### src/rtl/pet_mood_pkg.sv
// pet_mood_pkg
// Shared definitions for the pet mood block: the mood encoding seen by the
// display and sound stages, the stat width and the energy level below which
// the pet refuses to go to sleep.
package pet_mood_pkg;

  localparam int STAT_W = 4;
  localparam logic [STAT_W-1:0] STAT_MAX    = 4'd15;
  localparam logic [STAT_W-1:0] ENERGY_GATE = 4'd4;

  typedef enum logic [2:0] {
    MOOD_OK    = 3'd0,
    MOOD_NEEDY = 3'd1,
    MOOD_SLEEP = 3'd2,
    MOOD_SICK  = 3'd3,
    MOOD_DEAD  = 3'd4
  } mood_e;

endpackage

### src/rtl/pet_mood_tick_div.sv
// tick_div
// Free-running divider producing a one-cycle evaluation tick every TICK_DIV
// clock cycles. The count runs 0..TICK_DIV-1 and tick is high in the cycle
// where the count sits at TICK_DIV-1, so the first tick after reset release
// lands in cycle TICK_DIV-1.
// Ports:
//   clk     in  system clock
//   reset_n in  synchronous active-low reset
//   tick    out one-cycle evaluation strobe
module tick_div #(
  parameter int TICK_DIV = 10000
) (
  input  logic clk,
  input  logic reset_n,
  output logic tick
);

  localparam int CNT_W = (TICK_DIV > 1) ? $clog2(TICK_DIV) : 1;
  localparam logic [CNT_W-1:0] CNT_LAST = CNT_W'(TICK_DIV - 1);

  logic [CNT_W-1:0] cnt_q, cnt_d;

  always_comb begin
    tick  = (cnt_q == CNT_LAST);
    cnt_d = tick ? '0 : cnt_q + CNT_W'(1);
  end

  always_ff @(posedge clk) begin
    if (!reset_n) cnt_q <= '0;
    else          cnt_q <= cnt_d;
  end

endmodule

### src/rtl/pet_mood.sv
// pet_mood
// Mood state machine fed by the six pet statistics (higher = worse). Stats
// are evaluated once per divided tick; mood, flags and alert are registered
// and therefore change the cycle after the tick.
// Ports:
//   clk, reset_n                  clock, synchronous active-low reset
//   hunger..social (4 bits each)  stat inputs
//   sleep_req                     one-cycle request to go to sleep
//   mood                          0 OK, 1 NEEDY, 2 SLEEP, 3 SICK, 4 DEAD
//   alert                         one-cycle pulse on entry to NEEDY/SICK/DEAD
//   sleeping, dead                decoded mood flags
//   age                           ticks survived, only with PET_MOOD_AGE_EN
// Build option: define PET_MOOD_AGE_EN to add the age port and counter.
module pet_mood
  import pet_mood_pkg::*;
#(
  parameter int TICK_DIV    = 10000,
  parameter int NEED_HI     = 12,
  parameter int NEED_LO     = 8,
  parameter int SICK_TH     = 13,
  parameter int SICK_TICKS  = 4,
  parameter int DEATH_TICKS = 8,
  parameter int SLEEP_TICKS = 6
) (
  input  logic              clk,
  input  logic              reset_n,
  input  logic [STAT_W-1:0] hunger,
  input  logic [STAT_W-1:0] happiness,
  input  logic [STAT_W-1:0] health,
  input  logic [STAT_W-1:0] hygiene,
  input  logic [STAT_W-1:0] energy,
  input  logic [STAT_W-1:0] social,
  input  logic              sleep_req,
  output logic [2:0]        mood,
  output logic              alert,
  output logic              sleeping,
  output logic              dead
`ifdef PET_MOOD_AGE_EN
  ,
  output logic [15:0]       age
`endif
);

  localparam logic [2:0] S_OK    = MOOD_OK;
  localparam logic [2:0] S_NEEDY = MOOD_NEEDY;
  localparam logic [2:0] S_SLEEP = MOOD_SLEEP;
  localparam logic [2:0] S_SICK  = MOOD_SICK;
  localparam logic [2:0] S_DEAD  = MOOD_DEAD;

  localparam int SICK_W  = $clog2(SICK_TICKS + 1);
  localparam int DEATH_W = $clog2(DEATH_TICKS + 1);
  localparam int SLEEP_W = $clog2(SLEEP_TICKS + 1);
  localparam logic [SICK_W-1:0]  SICK_MAX  = SICK_W'(SICK_TICKS);
  localparam logic [DEATH_W-1:0] DEATH_MAX = DEATH_W'(DEATH_TICKS);
  localparam logic [SLEEP_W-1:0] SLEEP_MAX = SLEEP_W'(SLEEP_TICKS);

  localparam logic [STAT_W-1:0] NEED_HI_V = STAT_W'(NEED_HI);
  localparam logic [STAT_W-1:0] NEED_LO_V = STAT_W'(NEED_LO);
  localparam logic [STAT_W-1:0] SICK_TH_V = STAT_W'(SICK_TH);

  logic               tick;
  logic [2:0]         state_q, state_d;
  logic [SICK_W-1:0]  sick_cnt_q, sick_cnt_d;
  logic [DEATH_W-1:0] death_cnt_q, death_cnt_d;
  logic [SLEEP_W-1:0] sleep_tmr_q, sleep_tmr_d;
  logic               sleep_pend_q, sleep_pend_d;
  logic               alert_q, alert_d;
  logic               need_hi_any, need_lo_all, sleep_ok, pend_eff;

  tick_div #(.TICK_DIV(TICK_DIV)) u_tick_div (
    .clk     (clk),
    .reset_n (reset_n),
    .tick    (tick)
  );

  // Next-state logic. Counters and transitions only move on tick, except
  // that sleep requests are latched in any cycle and the death counter is
  // held at zero whenever the pet is not sick.
  always_comb begin
    need_hi_any = (hunger >= NEED_HI_V) || (happiness >= NEED_HI_V) ||
                  (hygiene >= NEED_HI_V) || (social >= NEED_HI_V);
    need_lo_all = (hunger <= NEED_LO_V) && (happiness <= NEED_LO_V) &&
                  (hygiene <= NEED_LO_V) && (social <= NEED_LO_V);
    sleep_ok    = sleep_req && (energy >= ENERGY_GATE) &&
                  ((state_q == S_OK) || (state_q == S_NEEDY));
    pend_eff    = sleep_pend_q || sleep_ok;

    state_d      = state_q;
    sick_cnt_d   = sick_cnt_q;
    death_cnt_d  = death_cnt_q;
    sleep_tmr_d  = sleep_tmr_q;
    sleep_pend_d = pend_eff;
    alert_d      = 1'b0;

    if (tick) begin
      if (health >= SICK_TH_V)
        sick_cnt_d = (sick_cnt_q == SICK_MAX) ? sick_cnt_q : sick_cnt_q + SICK_W'(1);
      else
        sick_cnt_d = '0;

      if ((state_q == S_SICK) && (health == STAT_MAX) && (hunger == STAT_MAX))
        death_cnt_d = (death_cnt_q == DEATH_MAX) ? death_cnt_q : death_cnt_q + DEATH_W'(1);
      else
        death_cnt_d = '0;

      case (state_q)
        S_SICK: begin
          if (death_cnt_d == DEATH_MAX)   state_d = S_DEAD;
          else if (health < SICK_TH_V)    state_d = need_lo_all ? S_OK : S_NEEDY;
        end
        S_SLEEP: begin
          // Timer is loaded on entry; the pet wakes on the tick that drains it.
          if (sick_cnt_d == SICK_MAX) begin
            state_d = S_SICK;
          end else if (sleep_tmr_q <= SLEEP_W'(1)) begin
            state_d = need_hi_any ? S_NEEDY : S_OK;
          end else begin
            sleep_tmr_d = sleep_tmr_q - SLEEP_W'(1);
          end
        end
        S_OK, S_NEEDY: begin
          if (sick_cnt_d == SICK_MAX) begin
            state_d = S_SICK;
          end else if (pend_eff) begin
            state_d      = S_SLEEP;
            sleep_tmr_d  = SLEEP_MAX;
            sleep_pend_d = 1'b0;
          end else if ((state_q == S_OK) && need_hi_any) begin
            state_d = S_NEEDY;
          end else if ((state_q == S_NEEDY) && need_lo_all) begin
            state_d = S_OK;
          end
        end
        default: state_d = state_q;
      endcase

      alert_d = (state_d != state_q) &&
                ((state_d == S_NEEDY) || (state_d == S_SICK) || (state_d == S_DEAD));
    end

    if (state_q != S_SICK)                         death_cnt_d  = '0;
    if (state_d != S_SLEEP)                        sleep_tmr_d  = '0;
    if ((state_d == S_SICK) || (state_d == S_DEAD)) sleep_pend_d = 1'b0;
  end

  always_ff @(posedge clk) begin
    if (!reset_n) begin
      state_q      <= S_OK;
      sick_cnt_q   <= '0;
      death_cnt_q  <= '0;
      sleep_tmr_q  <= '0;
      sleep_pend_q <= 1'b0;
      alert_q      <= 1'b0;
    end else begin
      state_q      <= state_d;
      sick_cnt_q   <= sick_cnt_d;
      death_cnt_q  <= death_cnt_d;
      sleep_tmr_q  <= sleep_tmr_d;
      sleep_pend_q <= sleep_pend_d;
      alert_q      <= alert_d;
    end
  end

  assign mood     = state_q;
  assign alert    = alert_q;
  assign sleeping = (state_q == S_SLEEP);
  assign dead     = (state_q == S_DEAD);

`ifdef PET_MOOD_AGE_EN
  logic [15:0] age_q, age_d;

  // Age stops once the pet has died and sticks at the top value.
  always_comb begin
    age_d = age_q;
    if (tick && (state_q != S_DEAD) && (age_q != 16'hFFFF))
      age_d = age_q + 16'd1;
  end

  always_ff @(posedge clk) begin
    if (!reset_n) age_q <= '0;
    else          age_q <= age_d;
  end

  assign age = age_q;
`endif

endmodule

### config.mk
export PLATFORM = asap7
export DESIGN_NAME = pet_mood
export DESIGN_NICKNAME = d
export VERILOG_FILES = /design/src/rtl/pet_mood_pkg.sv /design/src/rtl/pet_mood_tick_div.sv /design/src/rtl/pet_mood.sv
export SDC_FILE = /design/constraint.sdc
export NUM_CORES = 1
export LEC_CHECK = 0
export ABC_CLOCK_PERIOD_IN_PS = 445
export BUFFER_PORTS_ARGS = -buffer_cell BUFx2_ASAP7_75t_R
export CAP_MARGIN = 10
export CELL_PAD_IN_SITES_DETAIL_PLACEMENT = 0
export CELL_PAD_IN_SITES_GLOBAL_PLACEMENT = 2
export CORE_AREA = 2.5 2.5 11.1 11.3
export CORNER = TC
export DETAILED_ROUTE_END_ITERATION = 6
export DIE_AREA = 0 0 13.6 13.8
export GPL_TIMING_DRIVEN = 1
export PLACE_DENSITY_LB_ADDON = 0.1
export REMOVE_ABC_BUFFERS = 1
export SLEW_MARGIN = 30
export SYNTH_ARGS = -nofsm -noshare
export SYNTH_HDL_FRONTEND = slang
export SYNTH_SLANG_ARGS = --single-unit
### constraint.sdc
# times in ps, capacitances in fF
create_clock -name clk -period 445 [get_ports clk]
set_input_delay 89 -clock clk [delete_from_list [all_inputs] [get_ports clk]]
set_output_delay 89 -clock clk [all_outputs]
set_load 5 [all_outputs]
## Word-level counts from Yosys, hierarchy flattened

Cells that the tools add are included.
Widths: inputs -> output; s select.

- Add/sub/neg operators: 4
- $lt $le $gt $ge: 12
- Equal/unequal tests: 23
- Multiplexer cells: 27
- Bitwise logic cells: 1
- Reductions and logical operators: 27

Operators by type and width:

| operator | number |
|---|---|
| $mux 3 | 17 |
| $ge 4x4->1 const B | 5 |
| $eq 4x4->1 const B | 4 |
| $le 4x4->1 const B | 4 |
| $eq 3x3->1 const B | 5 |
| $add 14x1->14 const B | 1 |
| $eq 14x14->1 const B | 1 |
| $eq 3x2->1 const B | 4 |
| $mux 4 | 3 |
| $logic_and 1x1->1 | 10 |
| $reduce_or 2->1 | 5 |
| $pmux 3 s3 | 1 |
| $logic_or 1x1->1 | 8 |
| $ne 2x2->1 const B | 4 |
| $eq 3x1->1 const B | 2 |
| $ne 3x2->1 const B | 2 |
| $pmux 3 s2 | 1 |
| $reduce_and 6->1 | 1 |
| $mux 1 | 5 |
| $add 4x1->4 const B | 1 |
| $ge 4x3->1 const B | 1 |
| $lt 4x4->1 const B | 1 |
| $add 3x1->3 const B | 1 |
| $le 3x1->1 const B | 1 |
| 6 further kinds | 6 |

- Flip-flop bits (word level): 29
- Input bits: 27
- Output and inout port bits: 6
- Word-level logic and storage cells: 101

## Longest topological paths before layout

Gate-level depths: netlist (run 1).

- Depth after elaboration: 15
- Mapped depth: 8
- Gate-level depth less buffers: 7

## By module

Synthesis (run 1) repeated with hierarchy kept, for this count alone.

- Cells, all modules: 202
- Area total of the unflattened synthesis: 25.938 µm²

By module, submodules not included:

| module | times used | cells each | area each (µm²) | sequential area each (µm²) |
|---|---|---|---|---|
| pet_mood | 1 | 141 | 17.248 | 4.374 |
| tick_div | 1 | 61 | 8.690 | 4.082 |

## Worst setup path before layout (run 1)

OpenSTA, ideal clock, no wires.

- Kind: register to register
- Start point: register u_tick_div.cnt_q[0]
- End point: register u_tick_div.cnt_q[13]
- Library setup time: 15.1 ps
- Arrival: 339.9 ps
- Data required time: 429.9 ps
- Setup slack: 90.0 ps
- Cell stages (with the launch flop): 8
- Buffers on the path: 0
- Clock period less this slack: 355.0 ps
- Path through: DFFHQNx1 > OR4x1 > OR4x1 > OR3x1 > OR2x2 > OR4x1 > XOR2x2 > AND2x4

- Word-level cells in the longest chain between the ends: 2
- Elaborated cells on any way between the ends: 3
- Classes of those cells: add/sub (1); eq/ne (1); reduce/logical (1)

Ends and longest elaborated chain:

| item | RTL line | text |
|---|---|---|
| from (decl) | pet_mood_tick_div.sv:21 | `logic [CNT_W-1:0] cnt_q, cnt_d;` |
| from (signal assigned) | pet_mood_tick_div.sv:30 | `else cnt_q <= cnt_d;` |
| parallel branches: the longest is 2 deep, another holds $add 14x1->14 | - |  |

Several ways; the timed one is not identified.
A chain may end at the register's enable or synchronous reset.

## Worst setup path in the final report (run 1)

Same ends and word-level chain as after synthesis.

==> results of run 1 <==
[routing by layer]
layer / part of all wire, % / up-vias / track usage [%]
M3: 43 / 72 / 6.49
M7: 0 / - / 0
M6: 0 / 0 / 0
M4: 15 / 14 / 3.06
M5: 3.4 / 0 / 1.23
M2: 38 / 948 / 6.65
M1: - / 788 / -
[registers in the layout, indices dropped and copies added (netlist names)]
signal and count:
alert 1, sick_cnt_q 3, sleep_tmr_q 3, sleep_pend_q 1, u_tick_div.cnt_q 14, mood 3, death_cnt_q 4
[layout make-up]
cell class / count / area [um2] / share of cell area, %
Sequential cell: 29 / 8.46 / 28.5
Clock buffer: 8 / 0.802 / 2.70
Timing Repair Buffer: 32 / 2.36 / 7.96
Tap cell: 62 / 1.81 / 6.09
Multi-Input combinational cell: 150 / 15.4 / 51.9
Inverter: 19 / 0.846 / 2.85
[cell families (layout without fill, tap and decap cells)]
family | after synthesis | in the layout | synth area share [%]
simple gates | 95 | 95 | 35.0
compound gates | 50 | 50 | 22.9
flops | 29 | 29 | 33.5
xor+xnor | 5 | 5 | 3.18
buf+inv | 26 | 59 | 5.38
[stage by stage]
stage | hold slack (ps) | setup slack, ps | cell area, um2
after floorplan | 63.4 | 69.5 | 24.7
after global placement | 65.0 | 71.5 | 28.9
after detailed placement | 66.9 | 68.4 | 28.9
after CTS | 66.7 | 68.2 | 29.7
after global routing | 69.3 | 57.9 | 29.7
final | 66.1 | 68.8 | 29.7
[Yosys cell counts (4+ instances only)]
library cell / number / area [um2]
OR4x1: 8 / 0.816
AO21x1: 6 / 0.525
OR3x1: 13 / 1.14
AO22x1: 5 / 0.656
DFFHQNx1: 29 / 8.46
BUFx2: 7 / 0.510
INVx1: 18 / 0.787
OAI21x1: 9 / 1.05
OR2x2: 5 / 0.437
AND4x1: 7 / 0.714
AOI21x1: 4 / 0.467
AND2x2: 10 / 0.875
AND3x1: 18 / 1.57
OA21x2: 13 / 1.33
OA211x2: 8 / 0.933
NAND2x1: 23 / 2.01
NOR2x1: 6 / 0.525
[power by group through the flow]
stage / clock network (mW) / registers (mW) / logic [mW]
floorplan: 0 / 0.0818 / 0.00774
global placement: 0 / 0.0819 / 0.0132
detailed placement: 0 / 0.0819 / 0.0133
CTS: 0.0569 / 0.0786 / 0.0134
global route: 0.0588 / 0.0786 / 0.0141
finish: 0.0558 / 0.0786 / 0.0133
[worst reg2reg max path, stage delays in order, from the launching register on]
cell,delay [ps]
DFFHQNx1,72
OR4x1,62
OR4x1,56
OR3x1,43
OR2x2,34
OR4x1,44
XOR2x2,37
AND2x4,18
[worst min path at each step]
stage	endpoint	slack [ps]
final	u_tick_div.cnt_q[3]	66
after global routing	u_tick_div.cnt_q[3]	69
after CTS	u_tick_div.cnt_q[3]	67
after detailed placement	u_tick_div.cnt_q[3]	67
after global placement	u_tick_div.cnt_q[3]	65
after floorplan	u_tick_div.cnt_q[3]	63
==> flow_summary_export.csv, run 1 <==
group,metric,value,unit
synth,syn_area_per_cell,0.123,um2
layout,drive_gt1_share,35.7,%
timing,hold_viol,0,
cts,path_clk_slew,28,ps
floorplan,fp.dieH,13.8,um
timing,tns,0,ps
timing,setup-violations-final,0,
layout,finalNetCount,264,
cts,clk_latency,50,ps
routing,wl_m2,204,um
setup_path,worstSetupPathType,"reg2reg",
layout,stdcell_count,300,
timing,slew_violations,0,
routing,drt_iter0_drc,29,
min_path,min_path_cells,2,
setup_path,crit_fanout,6,
floorplan,core_area,71.4,um2
placement,dp.cells,292,
routing,dr_total_vias,1822,
timing,fin_crit,376,ps
timing,tightestPinTransition,82.8,ps
grt,grt_pass1_wl,860,um
layout,n_fill_cell,377,
grt,grt_use_total,3.53,%
setup_path,rrSetupSlack,69,ps
cts,cts_tree,"done",
power,p_sw_share,22.8,%
timing,max_freq,2660,MHz
grt,grt_pass1_vias,1867,
setup_path,r2r_cells,7,
outcome,outcome,"finished clean",
synth,seq_area_frac_synth,33.5,%
placement,gp_congestion,0.516,
timing,min_period_over_period,84.5,%
power,p_clk_share,37.8,%
power,intPower,0.114,mW
floorplan,dieArea,188,um2
routing,dr_wl_m4,80,um
setup_path,startpoint_type,"register",
synth,syn-cell-area,25.2,um2
routing,wl_per_cell,1.78,um
setup_path,arrival,415,ps
run,drv_cap,0,
setup_path,path_buf_inv,0,
min_path,worstHoldStart,"u_tick_div.cnt_q[3]",
routing,dr.pass1.iters,2,
power,power.density,4970,nW/um2
setup_path,cp_top_family,"simple AND/OR/NAND/NOR gates",
cts,numCtsBuffers,5,
grt,grt_overflow,0,
power,irDropWorstVdd,1.01,mV
cts,postCtsResizedCells,0,
floorplan,io_pins,33,
layout,layout_commonest_cell,"BUFx2",
setup_path,setup.worst_path.start,"u_tick_div.cnt_q[0]",
floorplan,start_util,35.3,%
setup_path,cp_common_cell,"OR4x1",
synth,ys_types,28,
setup_path,crit_end,"u_tick_div.cnt_q[13]",
timing,rsz0062_at_grt,"false",
layout,area_delta_synth_final,17.7,%
timing,slew_headroom,74.1,%
cts,postCtsSetupBuffers,0,
power,finalPower,0.148,mW
routing,wl_m3,232,um
setup_path,worstPathCellList,"OR4x1 -> OR4x1 -> OR3x1 -> OR2x2 -> OR4x1 -> XOR2x2 -> AND2x4",
synth,synth_flop_cell,"DFFHQNx1",
setup_path,timing.rr.start,"u_tick_div.cnt_q[0]",
placement,port_buffers,30,
min_path,hp-class,"reg2reg",
power,power_leakage,26.9,nW
synth,synth-async-reset-ratio,0,%
setup_path,slowest_delay,72,ps
setup_path,cp_slowest_cell,"DFFHQNx1",
setup_path,cp.depth,7,
power,power_frac_comb,9.0,%
cts,cts_sinks,29,
routing,finalWirelength,535,um
cts,htreeDepth,2,
power,switching_power,0.0337,mW
synth,ys_ff_latch,29,
cts,cts.root.buffer_cell,"BUFx2",
setup_path,cp-end-kind,"register",
floorplan,rows,31,
grt,grt_max_degree,15,
setup_path,r2r-end,"u_tick_div.cnt_q[13]",
setup_path,crit_required,484,ps
synth,yosys_warnings,1,
routing,viasPerCell,6.07,
timing,finalClockSkew,4.21,ps
layout,layout_common_cells,"BUFx2 (35), DFFHQNx1 (29), NAND2x1 (23)",
synth,syn_inst,205,
power,p_seq_share,53.2,%
layout,antenna_cells,0,
floorplan,die_x,13.6,um
placement,hpwl,449,um
cts,clock_path_buffers,2,
routing,drc,0,
layout,final_core_util,41.6,%
routing,drtAntennaViolNets,0,
cts,holdBufCountCts,0,
(Power assumes the default switching activity.)
==> inputs of run 2 (changes only) <==
--- a/config.mk
+++ b/config.mk
@@ -5,7 +5,7 @@
 export SDC_FILE = /design/constraint.sdc
 export NUM_CORES = 1
 export LEC_CHECK = 0
-export ABC_CLOCK_PERIOD_IN_PS = 445
+export ABC_CLOCK_PERIOD_IN_PS = 365
 export BUFFER_PORTS_ARGS = -buffer_cell BUFx2_ASAP7_75t_R
 export CAP_MARGIN = 10
 export CELL_PAD_IN_SITES_DETAIL_PLACEMENT = 0
==> constraint.sdc (replaced) <==
# times in ps, capacitances in fF
create_clock -name clk -period 365 [get_ports clk]
set_input_delay 73 -clock clk [delete_from_list [all_inputs] [get_ports clk]]
set_output_delay 73 -clock clk [all_outputs]
set_load 5 [all_outputs]
==> run 2 against run 1 <==
  * Die area unchanged
  * Utilization grew 0.45 points
  * Largest power group unchanged
  * Critical path depth unchanged
  * Combinational power grew 32%
==> flow_summary_export.csv, run 2 (synthesis results as in run 1) <==
group,metric,value,unit
routing,drc,0,
setup_path,rrSetupSlack,10,ps
cts,cts_tree,"done",
routing,finalWirelength,544,um
timing,fin_hold_ws,55.6,ps
routing,dr_total_vias,1878,
layout,antenna_cells,0,
floorplan,io_pins,33,
grt,grt_max_degree,15,
setup_path,cp-end-kind,"register",
timing,slew_headroom,73.4,%
grt,grt_pass1_wl,870,um
layout,finalNetCount,267,
cts,clock_path_buffers,2,
placement,gp_congestion,0.518,
min_path,hp-class,"in2reg",
power,power_frac_comb,9.5,%
floorplan,fp.dieH,13.8,um
routing,wl_per_cell,1.80,um
setup_path,worstPathCellList,"OR4x1 -> OR4x1 -> OR3x1 -> OR2x2 -> OR4x1 -> XOR2x2 -> AND2x4",
placement,port_buffers,30,
grt,grt.m3_usage,6.62,%
cts,numCtsBuffers,5,
layout,area_delta_synth_final,19.0,%
routing,dr.pass1.iters,2,
setup_path,crit_end,"u_tick_div.cnt_q[13]",
power,p_sw_share,22.2,%
setup_path,crit_required,404,ps
grt,grt_overflow,0,
timing,max_freq,2820,MHz
power,p_seq_share,51.5,%
setup_path,crit_fanout,4,
power,p_clk_share,39.0,%
grt,grt-busiest-layer,"M2",
setup_path,slowest_delay,66,ps
cts,clk_latency,49,ps
power,power.density,6160,nW/um2
layout,drive_gt1_share,36.9,%
routing,drtAntennaViolNets,0,
setup_path,setup.worst_path.start,"u_tick_div.cnt_q[2]",
floorplan,dieArea,188,um2
setup_path,path_buf_inv,0,
placement,hpwl,451,um
floorplan,start_util,35.3,%
cts,htreeDepth,2,
floorplan,rows,31,
layout,top_register,"u_tick_div.cnt_q",
power,intPower,0.144,mW
setup_path,timing.rr.start,"u_tick_div.cnt_q[2]",
layout,largest_reg_flops,14,
layout,layout_common_cells,"BUFx2 (36), DFFHQNx1 (29), NAND2x1 (23)",
cts,cts.root.buffer_cell,"BUFx2",
timing,tightestPinTransition,85.2,ps
setup_path,cp_common_cell,"OR4x1",
grt,grtUsagem4,3.33,%
timing,slew_violations,0,
run,drv_cap,0,
floorplan,die_x,13.6,um
setup_path,r2r_cells,7,
timing,setup-violations-final,0,
placement,dp_slack,14.1,ps
timing,finalClockSkew,3.93,ps
grt,grt_util_m2,6.74,%
timing,worst_slack,10.2,ps
timing,hold_viol,0,
grt,grt_use_total,3.59,%
cts,cts_sinks,29,
routing,viasPerCell,6.20,
routing,drt_iter0_drc,5,
setup_path,r2r-end,"u_tick_div.cnt_q[13]",
timing,fin_crit,355,ps
setup_path,cp_slowest_cell,"DFFHQNx1",
setup_path,startpoint_type,"register",
setup_path,worstSetupPathType,"reg2reg",
power,power_leakage,27.6,nW
layout,layout_commonest_cell,"BUFx2",
timing,rsz0062_at_grt,"false",
min_path,worstHoldStart,"reset_n",
power,irDropWorstVdd,1.96,mV
grt,grt_pass1_vias,1863,
layout,reg_top3,"u_tick_div.cnt_q: 14 flops, death_cnt_q: 4 flops",
cts,path_clk_slew,29,ps
outcome,outcome,"finished clean",
power,switching_power,0.0410,mW
setup_path,cp.depth,7,
layout,n_fill_cell,367,
setup_path,arrival,394,ps
floorplan,core_area,71.4,um2
setup_path,cp_top_family,"simple AND/OR/NAND/NOR gates",
timing,min_period_over_period,97.2,%
==> run 2: changes by cell type in the layout (fill, tap and decap cells not counted) <==
cell    before  now
BUFx4f       2    0
OR4x2        0    1
BUFx2       35   36
BUFx3        2    5
BUFx10       1    2
OR4x1        8    7
==> run 2: area by class of cell <==
class                   count  area (um2)  share of cell area (%)
repair buffers             35        2.62                    8.75
clock buffers               8       0.846                    2.82
inverters                  19       0.846                    2.82
well taps                  62        1.81                    6.03
flip-flops and latches     29        8.46                    28.2
multi-input cells         150        15.4                    51.4
==> run 2: worst min path at each step <==
stage	end	slack [ps]	cells past startpoint
3_3_place_gp	u_tick_div.cnt_q[3]	66	2
2_1_floorplan	u_tick_div.cnt_q[3]	63	2
4_1_cts	u_tick_div.cnt_q[3]	54	2
3_5_place_dp	u_tick_div.cnt_q[3]	67	2
5_1_grt	u_tick_div.cnt_q[4]	53	2
6_report	u_tick_div.cnt_q[1]	56	2
==> run 2: timing repair <==
action / CTS / global route
setup buffers: 0 / 0
hold buffers: 0 / 0
resized for setup: 0 / 1
setup endpoints to repair: 0 / 1
==> run 2: stage by stage <==
| step | setup TNS (ps) | cells | cell area (um2) | util [%] | power, mW |
|---|---|---|---|---|---|
| global route | 0 | 303 | 30.0 | 42.0 | 0.191 |
| floorplan | -16.5 | 198 | 24.7 | - | 0.109 |
| CTS | 0 | 303 | 30.0 | 42.0 | 0.187 |
| finish | 0 | 303 | 30.0 | 42.0 | 0.185 |
| global placement | 0 | 295 | 29.1 | 40.8 | 0.117 |
| detailed placement | 0 | 295 | 29.1 | 40.8 | 0.117 |
==> run 2: layer usage <==
layer	part of all wire, %	up-vias	wire (um)
M7	0	-	0
M6	0	0	0
M5	2.6	0	14
M4	14	19	78
M3	45	82	245
M2	38	983	205
M1	-	794	-
==> run 2: power by group through the flow <==
stage	Sequential (mW)	Clock, mW	Combinational [mW]
global placement	0.0993	0	0.0174
CTS	0.0952	0.0737	0.0176
finish	0.0952	0.0721	0.0175
detailed placement	0.0993	0	0.0176
floorplan	0.0997	0	0.00943
global route	0.0952	0.0771	0.0186
==> inputs of run 3 (changes only) <==
--- a/config.mk
+++ b/config.mk
@@ -10,12 +10,13 @@
 export CAP_MARGIN = 10
 export CELL_PAD_IN_SITES_DETAIL_PLACEMENT = 0
 export CELL_PAD_IN_SITES_GLOBAL_PLACEMENT = 2
-export CORE_AREA = 2.5 2.5 11.1 11.3
+export CORE_AREA = 0.8 0.8 9.4 9.6
 export CORNER = TC
+export CTS_CLUSTER_DIAMETER = 25
 export DETAILED_ROUTE_END_ITERATION = 6
-export DIE_AREA = 0 0 13.6 13.8
+export DIE_AREA = 0 0 10.2 10.4
 export GPL_TIMING_DRIVEN = 1
-export PLACE_DENSITY_LB_ADDON = 0.1
+export PLACE_DENSITY = 0.89
 export REMOVE_ABC_BUFFERS = 1
 export SLEW_MARGIN = 30
 export SYNTH_ARGS = -nofsm -noshare
==> run 3 against run 2 <==
  * Power fell by 9.0%
  * Maximum frequency rose by 1.8%
  * Non-clock buffer count rose by 5
  * Critical path type unchanged
==> flow_summary_export.csv, run 3 (synthesis results as in run 1) <==
group,metric,value,unit
power,switching_power,0.0409,mW
routing,dr_wl_m4,27,um
setup_path,slowest_delay,65,ps
setup_path,worstSetupPathType,"reg2reg",
routing,finalWirelength,441,um
floorplan,rows,32,
power,intPower,0.127,mW
routing,wl_m2,194,um
layout,largest_reg_flops,14,
cts,clk_latency,50,ps
setup_path,arrival,388,ps
timing,slew_headroom,76.1,%
cts,cts_tree,"done",
timing,tightestPinTransition,76.6,ps
timing,max_freq,2870,MHz
grt,grt_use_total,5.45,%
layout,layout_common_cells,"BUFx2 (36), DFFHQNx1 (29), NAND2x1 (23)",
routing,drtAntennaViolNets,0,
setup_path,cp-end-kind,"register",
floorplan,die_x,10.2,um
setup_path,crit_required,404,ps
layout,multiInputGateArea,15.4,um2
power,finalPower,0.168,mW
cts,postCtsResizedCells,0,
power,p_seq_share,56.6,%
outcome,outcome,"finished clean",
layout,layout_commonest_cell,"BUFx2",
power,p_sw_share,24.3,%
cts,postCtsSetupBuffers,0,
grt,grt_pass1_wl,754,um
routing,wl_m3,208,um
setup_path,cp_common_cell,"OR4x1",
floorplan,start_util,34.0,%
cts,cts_sinks,29,
layout,seqCellArea,8.46,um2
cts,holdBufCountCts,0,
cts,path_clk_slew,28,ps
cts,clock_path_buffers,2,
floorplan,io_pins,33,
timing,fin_crit,349,ps
floorplan,core_area,74.2,um2
placement,dp.cells,302,
placement,gp_congestion,0.499,
setup_path,cp_slowest_cell,"DFFHQNx1",
setup_path,worstPathCellList,"OR4x1 -> OR4x1 -> OR3x1 -> OR2x2 -> OR4x1 -> XOR2x2 -> AND2x4",
layout,area_delta_synth_final,20.0,%
timing,tns,0,ps
placement,hpwl,355,um
timing,setup-violations-final,0,
layout,drive_gt1_share,37.8,%
routing,wl_per_cell,1.42,um
routing,drc,0,
grt,grt_overflow,0,
power,irDropWorstVdd,1.08,mV
timing,slew_violations,0,
layout,finalNetCount,272,
routing,drt_iter0_drc,31,
power,power_leakage,28.1,nW
power,power.density,5550,nW/um2
min_path,hp-class,"in2reg",
timing,hold_viol,0,
power,p_clk_share,32.8,%
layout,top_register,"u_tick_div.cnt_q",
cts,cts.root.buffer_cell,"BUFx2",
run,drv_cap,0,
setup_path,crit_fanout,4,
floorplan,dieArea,106,um2
cts,htreeDepth,2,
timing,finalClockSkew,4.19,ps
routing,dr_total_vias,1915,
layout,n_fill_cell,386,
setup_path,startpoint_type,"register",
placement,port_buffers,30,
routing,viasPerCell,6.18,
layout,antenna_cells,0,
timing,min_period_over_period,95.5,%
routing,dr.pass1.iters,3,
layout,stdcell_count,310,
floorplan,fp.dieH,10.4,um
layout,reg_top3,"u_tick_div.cnt_q: 14 flops, death_cnt_q: 4 flops",
timing,rsz0062_at_grt,"false",
power,power_frac_comb,10.6,%
grt,grt_max_degree,15,
cts,numCtsBuffers,5,
grt,grt_pass1_vias,1862,
[run 3: cell types whose count changed in the layout (fill, tap and decap cells not counted)]
cell	previous run	this run
BUFx10	2	0
INVx3	0	1
OR4x1	7	8
OR4x2	1	0
BUFx4f	0	1
BUFx3	5	10
[run 3: metal layers]
metal	vias to the layer above	part of all wire (%)	track usage [%]
M7	-	0	0
M6	0	0	0
M5	0	2.5	1.80
M4	14	6.1	2.20
M3	67	47	10.4
M2	1030	44	12.3
M1	804	-	-
[run 3: power groups by stage]
| stage | Sequential (mW) | Combinational [mW] | Clock, mW |
|---|---|---|---|
| finish | 0.0952 | 0.0178 | 0.0551 |
| global route | 0.0952 | 0.0188 | 0.0595 |
| CTS | 0.0952 | 0.0180 | 0.0566 |
| detailed placement | 0.0993 | 0.0179 | 0 |
| global placement | 0.0993 | 0.0178 | 0 |
| floorplan | 0.0997 | 0.00943 | 0 |
[run 3: layout make-up]
class | count | share of cell area, %
Multi-Input combinational cell | 150 | 50.9
Sequential cell | 29 | 27.9
Timing Repair Buffer | 40 | 10.1
Tap cell | 64 | 6.17
Inverter | 19 | 2.79
Clock buffer | 7 | 1.83
Clock inverter | 1 | 0.241
[run 3: final timing paths]
check | startpoint | end | slack [ps] | cells past startpoint
setup / recovery | u_tick_div.cnt_q[2] | u_tick_div.cnt_q[13] | 16 | 7
hold / removal | reset_n | u_tick_div.cnt_q[4] | 55 | 2
setup reg to reg | u_tick_div.cnt_q[2] | u_tick_div.cnt_q[13] | 16 | 7
hold reg to reg | u_tick_div.cnt_q[3] | u_tick_div.cnt_q[3] | 66 | 2
[run 3: critical path: cells and delay by family, from the launching register on]
family | cells | cell delay [ps]
AND/OR/NAND/NOR | 6 | 235
XOR/XNOR | 1 | 37
flip-flops | 1 | 65
[run 3: stage by stage]
stage	setup slack, ps	cell area (um2)	hold WS [ps]	util (%)
4_1_cts	16.6	30.3	52.9	40.8
2_1_floorplan	-10.5	24.7	63.4	-
5_1_grt	7.40	30.3	51.5	40.8
6_report	16.4	30.3	55.2	40.8
3_3_place_gp	20.2	29.6	65.5	40.0
3_5_place_dp	19.8	29.6	66.9	40.0
